`config.mk`:
```
export PLATFORM = ihp-sg13g2
export DESIGN_NAME = seg_scan_driver
export DESIGN_NICKNAME = d
export VERILOG_FILES = /design/src/rtl/seg_scan_driver.sv
export SDC_FILE = /design/constraint.sdc
export NUM_CORES = 1
export LEC_CHECK = 0
export BUFFER_PORTS_ARGS = -buffer_cell sg13g2_buf_2
export CAP_MARGIN = 20
export CORE_ASPECT_RATIO = 0.75
export CORE_MARGIN = 25
export CORE_UTILIZATION = 50
export CTS_CLUSTER_SIZE = 5
export DETAILED_ROUTE_END_ITERATION = 12
export PLACE_DENSITY = 0.76
export RECOVER_POWER = 50
export SYNTH_ARGS = -nofsm -noshare
export SYNTH_HDL_FRONTEND = slang
export SYNTH_SLANG_ARGS = --single-unit
export TNS_END_PERCENT = 5
```
`constraint.sdc`:
```
create_clock -name clk -period 1.95 [get_ports clk]
set_clock_uncertainty 0.1 [all_clocks]
set_input_delay 0.2925 -clock clk [delete_from_list [all_inputs] [get_ports clk]]
set_output_delay 0.2925 -clock clk [all_outputs]
set_load 0.03 [all_outputs]
```
`src/rtl/seg_scan_driver.sv`:
```
`default_nettype none
// ============================================================================
// Module      : seg_scan_driver
// Description : Time-multiplexes two 7-segment patterns (amount digit 0,
//               status digit 1) onto one shared segment bus. One-hot digit
//               enables are used, with a blanking guard at the start of every
//               slot so that no digit ghosts onto its neighbour. Both
//               patterns are captured once per frame so that a digit never
//               shows a half-updated value. The status LEDs pass through
//               one register stage.
//               Optional feature macro: SEG_BLINK_EN. When it is defined,
//               digit 1 blinks at a frame-counted rate while the LED vector
//               captured at frame start reads RETURN_CHANGE (4'b1100).
// Revision    : 1.0 - initial release
// ============================================================================
module seg_scan_driver #(
  parameter int SCAN_DIV     = 1000,
  parameter int BLANK_CYCLES = 8,
  parameter int BLINK_FRAMES = 64
) (
  input  logic       clk,
  input  logic       reset,
  input  logic [7:0] amount_display,
  input  logic [7:0] status_display,
  input  logic [3:0] led_indicators,
  output logic [7:0] seg_out,
  output logic [1:0] digit_en,
  output logic [3:0] led_out
);

  localparam int             C_CNT_W   = (SCAN_DIV > 1) ? $clog2(SCAN_DIV) : 1;
  localparam logic [C_CNT_W-1:0] C_CNT_MAX = C_CNT_W'(SCAN_DIV - 1);
  localparam logic [C_CNT_W-1:0] C_BLANK   = C_CNT_W'(BLANK_CYCLES);
  localparam logic [C_CNT_W-1:0] C_CNT_ONE = C_CNT_W'(1);

  // Slot position and digit index
  logic [C_CNT_W-1:0] cnt_q, cnt_d;
  logic               idx_q, idx_d;

  // Per-frame pattern snapshots
  logic [7:0] snap0_q, snap0_d;
  logic [7:0] snap1_q, snap1_d;

  // Output registers
  logic [7:0] seg_q, seg_d;
  logic [1:0] en_q, en_d;
  logic [3:0] led_q, led_d;

  logic slot_wrap;
  logic frame_start;
  logic blink_off;

  assign slot_wrap   = (cnt_q == C_CNT_MAX);
  assign frame_start = (cnt_q == '0) && !idx_q;

  // Slot counter advances every cycle; the digit index flips at slot wrap
  always_comb begin
    cnt_d = cnt_q + C_CNT_ONE;
    idx_d = idx_q;
    if (slot_wrap) begin
      cnt_d = '0;
      idx_d = ~idx_q;
    end
  end

  // Both patterns are sampled together at frame start only (anti-tear)
  always_comb begin
    snap0_d = snap0_q;
    snap1_d = snap1_q;
    if (frame_start) begin
      snap0_d = amount_display;
      snap1_d = status_display;
    end
  end

`ifdef SEG_BLINK_EN
  localparam int                 C_FRM_W         = (BLINK_FRAMES > 1) ? $clog2(BLINK_FRAMES) : 1;
  localparam logic [C_FRM_W-1:0] C_FRM_MAX       = C_FRM_W'(BLINK_FRAMES - 1);
  localparam logic [C_FRM_W-1:0] C_FRM_ONE       = C_FRM_W'(1);
  localparam logic [3:0]         C_RETURN_CHANGE = 4'b1100;

  logic [C_FRM_W-1:0] frame_cnt_q, frame_cnt_d;
  logic               phase_q, phase_d;
  logic [3:0]         led_snap_q, led_snap_d;

  // Frame counter ticks when the status slot ends; the phase flips every
  // BLINK_FRAMES completed frames. The LED vector is latched with the patterns.
  always_comb begin
    frame_cnt_d = frame_cnt_q;
    phase_d     = phase_q;
    led_snap_d  = led_snap_q;
    if (frame_start) begin
      led_snap_d = led_indicators;
    end
    if (slot_wrap && idx_q) begin
      if (frame_cnt_q == C_FRM_MAX) begin
        frame_cnt_d = '0;
        phase_d     = ~phase_q;
      end else begin
        frame_cnt_d = frame_cnt_q + C_FRM_ONE;
      end
    end
  end

  // Blink state registers
  always_ff @(posedge clk or posedge reset) begin
    if (reset) begin
      frame_cnt_q <= '0;
      phase_q     <= 1'b0;
      led_snap_q  <= 4'b0000;
    end else begin
      frame_cnt_q <= frame_cnt_d;
      phase_q     <= phase_d;
      led_snap_q  <= led_snap_d;
    end
  end

  assign blink_off = phase_q && (led_snap_q == C_RETURN_CHANGE);
`else
  localparam int c_unused_blink_frames = BLINK_FRAMES;
  assign blink_off = 1'b0;
`endif

  // Output decode: blank during the guard window, else the active digit
  always_comb begin
    seg_d = 8'h00;
    en_d  = 2'b00;
    led_d = led_indicators;
    if (cnt_q >= C_BLANK) begin
      if (!idx_q) begin
        en_d  = 2'b01;
        seg_d = snap0_q;
      end else if (!blink_off) begin
        en_d  = 2'b10;
        seg_d = snap1_q;
      end
    end
  end

  // State and output registers with asynchronous clear
  always_ff @(posedge clk or posedge reset) begin
    if (reset) begin
      cnt_q   <= '0;
      idx_q   <= 1'b0;
      snap0_q <= 8'h00;
      snap1_q <= 8'h00;
      seg_q   <= 8'h00;
      en_q    <= 2'b00;
      led_q   <= 4'b0000;
    end else begin
      cnt_q   <= cnt_d;
      idx_q   <= idx_d;
      snap0_q <= snap0_d;
      snap1_q <= snap1_d;
      seg_q   <= seg_d;
      en_q    <= en_d;
      led_q   <= led_d;
    end
  end

  assign seg_out  = seg_q;
  assign digit_en = en_q;
  assign led_out  = led_q;

endmodule
`default_nettype wire
```
After elaboration in Yosys (flattened, before gate mapping). Index checks and enable logic that the tools add are counted.

$add $sub $neg: 1. Order comparisons: 1. Equal/unequal tests: 1. Multiplexer cells: 5. Bitwise gates (word level): 1. Reduce and logical (&&, ||, !) cells: 3.

Operators with widths (count): $mux 8 (2); $add 10x1->10 const B (1); $eq 10x10->1 const B (1); $ge 10x4->1 const B (1); $logic_not 10->1 (1); $mux 10 (1); $mux 2 (2); $logic_and 1x1->1 (1); $logic_not 1->1 (1); $not 1->1 (1).

Register bits after elaboration: 41. Bits of input ports: 22. Output and inout bits: 14.

Logic depth before layout (Yosys ltp). Gate-level depths: netlist of run 1.

Depth in word-level cells: 2. Depth in mapped cells: 6. Mapped depth without buffers: 4.

Worst setup path after synthesis of run 1. OpenSTA, ideal clock, no wires.

Path type: register to register. Start: reg cnt_q[4]. End: reg snap1_q[0]. Library setup time: 118 ps. Arrival: 982 ps. Data required time: 1732 ps. Slack: 750 ps. Stages on the path, launching flop included: 7. Path buffers: 2. Period minus slack after synthesis: 1200 ps. Path through: dfrbpq_1 > buf_4 > or4_1 > nor4_2 > nand2_2 > buf_4 > mux2_1.

Longest elaborated chain between the ends: 2.

Ends and longest elaborated chain: start, declared (RTL line 37) `logic [C_CNT_W-1:0] cnt_q, cnt_d;`; start signal, assigned (RTL line 151) `cnt_q <= cnt_d;`; $logic_not 10->1 (RTL line 54) `assign frame_start = (cnt_q == '0) && !idx_q;`; $logic_and 1x1->1 (RTL line 54); end signal, assigned (RTL line 154) `snap1_q <= snap1_d;`; end, declared (RTL line 42) `logic [7:0] snap1_q, snap1_d;`.

Every way passes these cells. A chain may end at the register's enable or synchronous reset.

Worst setup path in the final report of run 1.
Start: reg cnt_q[7]. End: reg snap1_q[0].

Same word-level chain as after synthesis.

==> flow_summary.yaml, run 1 <==
placement:
  dp_cells: 183
  dp_slack_ns: 0.435
  gp_congestion: 0.532
  dpl.hpwl_um: 3950
  numPortBuffers: 35
cts:
  cts.sinks: 41
  post-cts-setup-buffers: 0
  cts_tree: "done"
  cts_buffers: 9
  cts_resized: 0
  clk_path_buf_depth: 2
  cts_htree_levels: 3
  insertion_delay_ns: 0.22
  root_buffer: "buf_4"
  clk_pin_slew_ns: 0.04
  hold_buffers: 0
route:
  drt_wl_total_um: 4880
  ant_nets: 0
  wl_per_cell_um: 24.5
  vias_per_cell: 5.85
  first_iter_violations: 95
  dr.pass1.iters: 4
  vias: 1165
  remaining_drc_errors: 0
grt:
  metal2_usage: 0.110
  grt_pass1_wl_um: 7880
  grt_overflow_total: 0
  grt.metal4_usage: 0.00195
  grt_max_degree: 9
  busiest_layer: "Metal2"
  globalRouteTotalUtil: 0.0436
  first_global_vias: 1214
  antenna_found_initial: 0
  use_metal3: 0.0677
sta:
  setup_viol: 0
  fmaxAchievable_ghz: 0.665
  whs_ns: 0.0569
  worst_slack_ns: 0.447
  period_share: 0.771
  slew_viol_final: 0
  fin_tns_setup_ns: 0
  hold_viol_final: 0
  maxSlewHeadroom: 0.869
  min_period_ns: 1.50
  worstMarginPinSlew_ns: 0.328
  grt_setup_unrepaired: "false"
  drv_fanout: 0
outcome:
  status: "complete, no violations"
floorplan:
  start_util: 0.532
  ios: 36
  core_um2: 5800
  nWellTaps: 0
  num_rows: 17
  dieArea_um2: 16600
  dieHeight_um: 118
  die_w_um: 141
worst_setup_path:
  start_kind: "flop"
  worstPathRequired_ns: 1.95
  worstReg2RegStart: "cnt_q[7]$_DFF_PP0_"
  critPathMaxFanout: 8
  ff2ff_path_depth: 5
  startpoint: "cnt_q[7]$_DFF_PP0_"
  arrival_ns: 1.50
  worst_setup_path_end_kind: "flop"
  r2r_slack_ns: 0.45
  critPathKind: "flop to flop"
yosys:
  seq_area_frac_synth: 0.651
  ys_seq_elements: 41
  synth_area_um2: 3080
  syn_area_per_cell_um2: 21.7
  syn-num-nets: 164
  synth_top_area_share: 0.651
  syn_inst: 142
  synth_top_area_cell: "dfrbpq_1"
  synth_area_leaders: "dfrbpq_1 65%, mux2_1 9.4%, nor2b_1 2.9%"
  yosys_warnings: 1
  ys_types: 21
power:
  worst_ir_drop_vdd_uv: 2790
  p_per_area_nw_per_um2: 437
  power_w: 0.00157
  leakage_nw: 160
min_path:
  hp-start: "led_indicators[1]"
  hold_depth: 1
  hp-class: "primary input to flop"
finish:
  final_nets: 216
  n_antenna_cell: 0
  fin_cells: 199
  syn_to_final_growth_pct: 16.3
  drive_above_1_share: 0.196
run:
  drv_cap: 0
[layout by cell type, fill, tap and decap left out, drive strengths merged]
cell type,count
xor2,2
o21ai,9
nor3,3
nand3,7
and3,2
mux2,16
and2,3
nor2b,10
nor4,2
xnor2,2
nand2,8
inv,13
nand4,2
or4,3
dfrbpq,41
nor2,10
buf,57
a21oi,9
[state kept, by name, summed over array words and instances, names as in the netlist]
signal / flops
cnt_q: 10
seg_out: 8
snap0_q: 8
snap1_q: 8
led_out: 4
digit_en: 2
idx_q: 1
[cells by family (layout without fill, tap and decap cells)]
family | count (synthesis) | after routing | synth area share
flops | 41 | 41 | 0.651
buf+inv | 13 | 70 | 0.0318
xor+xnor | 4 | 4 | 0.0188
mux | 16 | 16 | 0.0941
simple gates | 50 | 50 | 0.151
compound gates | 18 | 18 | 0.0529
[path summary, 6_finish.rpt]
check | to
max reg2reg | snap1_q[0]$_DFFE_PP0P_
max in group asynchronous | snap1_q[6]$_DFFE_PP0P_
min reg2reg | cnt_q[2]$_DFF_PP0_
max | snap1_q[0]$_DFFE_PP0P_
min in group asynchronous | snap1_q[5]$_DFFE_PP0P_
min | led_out[1]$_DFF_PP0_
[final cells by class]
class	instances	area, um^2
multi-input cells	88	978
inverters	6	32.7
clock buffers	9	131
flip-flops and latches	41	2010
fillers	292	2210
clock inverters	7	38.1
repair buffers	48	399
[through the flow]
stage | util | instance area, um^2
floorplan | - | 3080
global placement | 0.592 | 3430
detailed placement | 0.592 | 3430
CTS | 0.621 | 3600
global route | 0.619 | 3590
finish | 0.619 | 3590
[synthesized netlist by cell type]
library cell and instances:
nor3_1 3, inv_1 6, o21ai_1 9, buf_4 2, nand2_1 7, and2_1 3
nor2_1 10, dfrbpq_1 41, mux2_1 16, or4_1 3, xnor2_1 2, xor2_1 2
nand4_1 2, buf_1 5, nor2b_1 10, nor4_1 1, nor4_2 1, nand3_1 7
a21oi_1 9, nand2_2 1, and3_1 2
[critical path, cell delays in order (launching register included)]
cell and delay [ns]:
dfrbpq_1 0.23, or4_1 0.23, nor4_2 0.27, nand2_2 0.17, buf_1 0.22, mux2_1 0.17
[metal layers]
metal / routed length [um] / part of all wire
Metal2: 2570 / 0.53
Metal3: 2140 / 0.44
Metal4: 149 / 0.031
Metal5: 21 / 0.0043
[report_power, final]
group / total [W] / internal, W / switching [W]
combinational: 0.0000636 / 0.0000294 / 0.0000342
clock: 0.000363 / 0.000180 / 0.000183
sequential: 0.00114 / 0.00113 / 0.00000662
total: 0.00157 / 0.00134 / 0.000224
Power figures use the tool's default switching activity.
==> run 2, diff against run 1 <==
ABC_AREA = 1   (was default)
clock period = 1.5 ns   (was 1.95 ns; I/O delays follow)
==> flow_summary.yaml, run 2 <==
cts:
  cts_buffers: 9
  root_buffer: "buf_4"
  insertion_delay_ns: 0.23
  post-cts-setup-buffers: 0
  cts.sinks: 41
  clk_path_buf_depth: 2
  cts_resized: 0
  cts_htree_levels: 3
  clk_pin_slew_ns: 0.04
  cts_tree: "done"
sta:
  min_period_ns: 1.37
  fin_tns_setup_ns: 0
  grt_setup_unrepaired: "false"
  hold_viol_final: 0
  setup_viol: 0
  slew_viol_final: 0
  period_share: 0.916
  fmaxAchievable_ghz: 0.728
  worstMarginPinSlew_ns: 0.241
  worst_slack_ns: 0.126
  maxSlewHeadroom: 0.904
  drv_fanout: 0
min_path:
  hp-start: "amount_display[1]"
  hp-class: "primary input to flop"
floorplan:
  die_w_um: 140
  num_rows: 17
  start_util: 0.529
  dieHeight_um: 118
  core_um2: 5740
  dieArea_um2: 16400
  nWellTaps: 0
  ios: 36
worst_setup_path:
  startpoint: "cnt_q[4]$_DFF_PP0_"
  start_kind: "flop"
  crit_path_top_delay_cell: "nand3_1"
  path_cells: "inv_4, nand4_1, nor2_2, nand3_1, buf_1, nor2_1, a21oi_1"
  worstPathRequired_ns: 1.51
  critPathMaxStageDelay_ns: 0.24
  critPathKind: "flop to flop"
  cp_top_family: "simple AND/OR/NAND/NOR gates"
  worstReg2RegStart: "cnt_q[4]$_DFF_PP0_"
  critPathMaxFanout: 8
  path_buf_inv: 2
  worst_setup_path_end_kind: "flop"
  arrival_ns: 1.38
yosys:
  synth_flop_cell: "dfrbpq_1"
  seq_area_frac_synth: 0.661
  syn_inst: 161
  synth_common_cells: "41 x dfrbpq_1, 27 x inv_1, 19 x nand2_1, 19 x o21ai_1, 14 x nor2_1"
  synth_top_area_share: 0.661
  yosys_warnings: 1
  synth_area_leaders: "dfrbpq_1 66%, o21ai_1 5.7%, inv_1 4.8%"
  synth_area_um2: 3040
  syn-num-nets: 183
  synth_top_area_cell: "dfrbpq_1"
  ys_types: 22
  ys_seq_elements: 41
  syn_area_per_cell_um2: 18.9
  yosysMostFrequentCell: "dfrbpq_1"
power:
  combPwrFrac: 0.045
  clockPowerShare: 0.235
  worst_ir_drop_vdd_uv: 4600
  leakage_nw: 155
  p_int_w: 0.00174
  seqPwrFrac: 0.721
  power.net_switching_w: 0.000308
  p_per_area_nw_per_um2: 571
  swShare: 0.150
route:
  remaining_drc_errors: 0
  dr.pass1.iters: 4
  wl_per_cell_um: 23.2
  vias: 1218
  drt_wl_total_um: 5220
  first_iter_violations: 55
  vias_per_cell: 5.41
  ant_nets: 0
finish:
  syn_to_final_growth_pct: 18.3
  final_nets: 242
  layout_common_cells: "41 x dfrbpq_1, 34 x inv_1, 34 x buf_2"
  top_register: "cnt_q"
  n_antenna_cell: 0
  drive_above_1_share: 0.231
  regArea_um2: 2010
  multi_input_area_um2: 767
  layout_commonest_cell: "dfrbpq_1"
  num-fill-cells: 296
  largest_reg_flops: 10
outcome:
  status: "complete, no violations"
placement:
  dp_slack_ns: 0.150
  numPortBuffers: 35
  gp_congestion: 0.522
  dpl.hpwl_um: 4280
grt:
  grt_pass1_wl_um: 8640
  first_global_vias: 1328
  globalRouteTotalUtil: 0.0482
  grt_max_degree: 9
  grt_overflow_total: 0
  antenna_found_initial: 0
run:
  drv_cap: 0
run 2: cell types whose count changed in the layout (fill, tap and decap cells not counted), sizes merged, moves of 3 or more:
cell         before  now
and2              3    0
dlygate4sd3       0    4
inv              13   36
mux2             16    0
nand2             8   22
nand3             7    3
nor2             10   16
nor2b            10    5
o21ai             9   19
or4               3    0
run 2: final timing paths:
check                                         end  slack, ns  cells past startpoint
min                        snap0_q[1]$_DFFE_PP0P_       0.07                      3
min reg2reg                    cnt_q[0]$_DFF_PP0_       0.16                      1
max reg2reg                snap1_q[5]$_DFFE_PP0P_       0.13                      7
max                        snap1_q[5]$_DFFE_PP0P_       0.13                      7
max in group asynchronous  snap0_q[7]$_DFFE_PP0P_       0.63                      4
min in group asynchronous    seg_out[6]$_DFF_PP0_       0.24                      2
run 2: cell type report:
type / instances / share of cell area
clock inverters: 7 / 0.0106
flip-flops and latches: 41 / 0.559
multi-input cells: 86 / 0.214
repair buffers: 53 / 0.134
clock buffers: 9 / 0.0364
inverters: 29 / 0.0460
run 2: layer usage:
metal	vias up	global-route usage	wire, um
Metal1	662	-	-
Metal4	0	0	53
Metal3	11	0.0765	2400
Metal5	-	0	0
Metal2	545	0.121	2760
run 2: what timing repair did:
| item | CTS | global route |
|---|---|---|
| hold buffers | 4 | 0 |
| setup endpoints to repair | 0 | 0 |
| hold endpoints to repair | 4 | 0 |
run 2: logic make-up (layout without fill, tap and decap cells):
| family | Yosys count | count (layout) | share of synthesized area |
|---|---|---|---|
| flops | 41 | 41 | 0.661 |
| buf+inv | 34 | 98 | 0.0848 |
| compound gates | 28 | 28 | 0.0836 |
| simple gates | 55 | 55 | 0.156 |
| xor+xnor | 3 | 3 | 0.0143 |
run 2: stage by stage:
| step | instances | power, W | instance area, um^2 | hold WS (ns) | util |
|---|---|---|---|---|---|
| floorplan | 161 | 0.00154 | 3040 | 0.148 | - |
| global placement | 205 | 0.00158 | 3370 | 0.161 | 0.587 |
| detailed placement | 205 | 0.00158 | 3370 | 0.183 | 0.587 |
| CTS | 225 | 0.00207 | 3600 | 0.0593 | 0.628 |
| global route | 225 | 0.00212 | 3590 | 0.0504 | 0.626 |
| finish | 225 | 0.00205 | 3590 | 0.0690 | 0.626 |
run 2: worst min-delay path, stage by stage:
cell	delay, ns
buf_2	0.06
inv_1	0.03
o21ai_1	0.05
run 2: power by group through the flow:
stage | Sequential [W] | Combinational (W) | Clock, W
6_report | 0.00148 | 0.0000919 | 0.000481
3_3_place_gp | 0.00149 | 0.0000841 | 0
4_1_cts | 0.00148 | 0.0000945 | 0.000493
5_1_grt | 0.00148 | 0.000102 | 0.000536
3_5_place_dp | 0.00150 | 0.0000881 | 0
2_1_floorplan | 0.00151 | 0.0000272 | 0
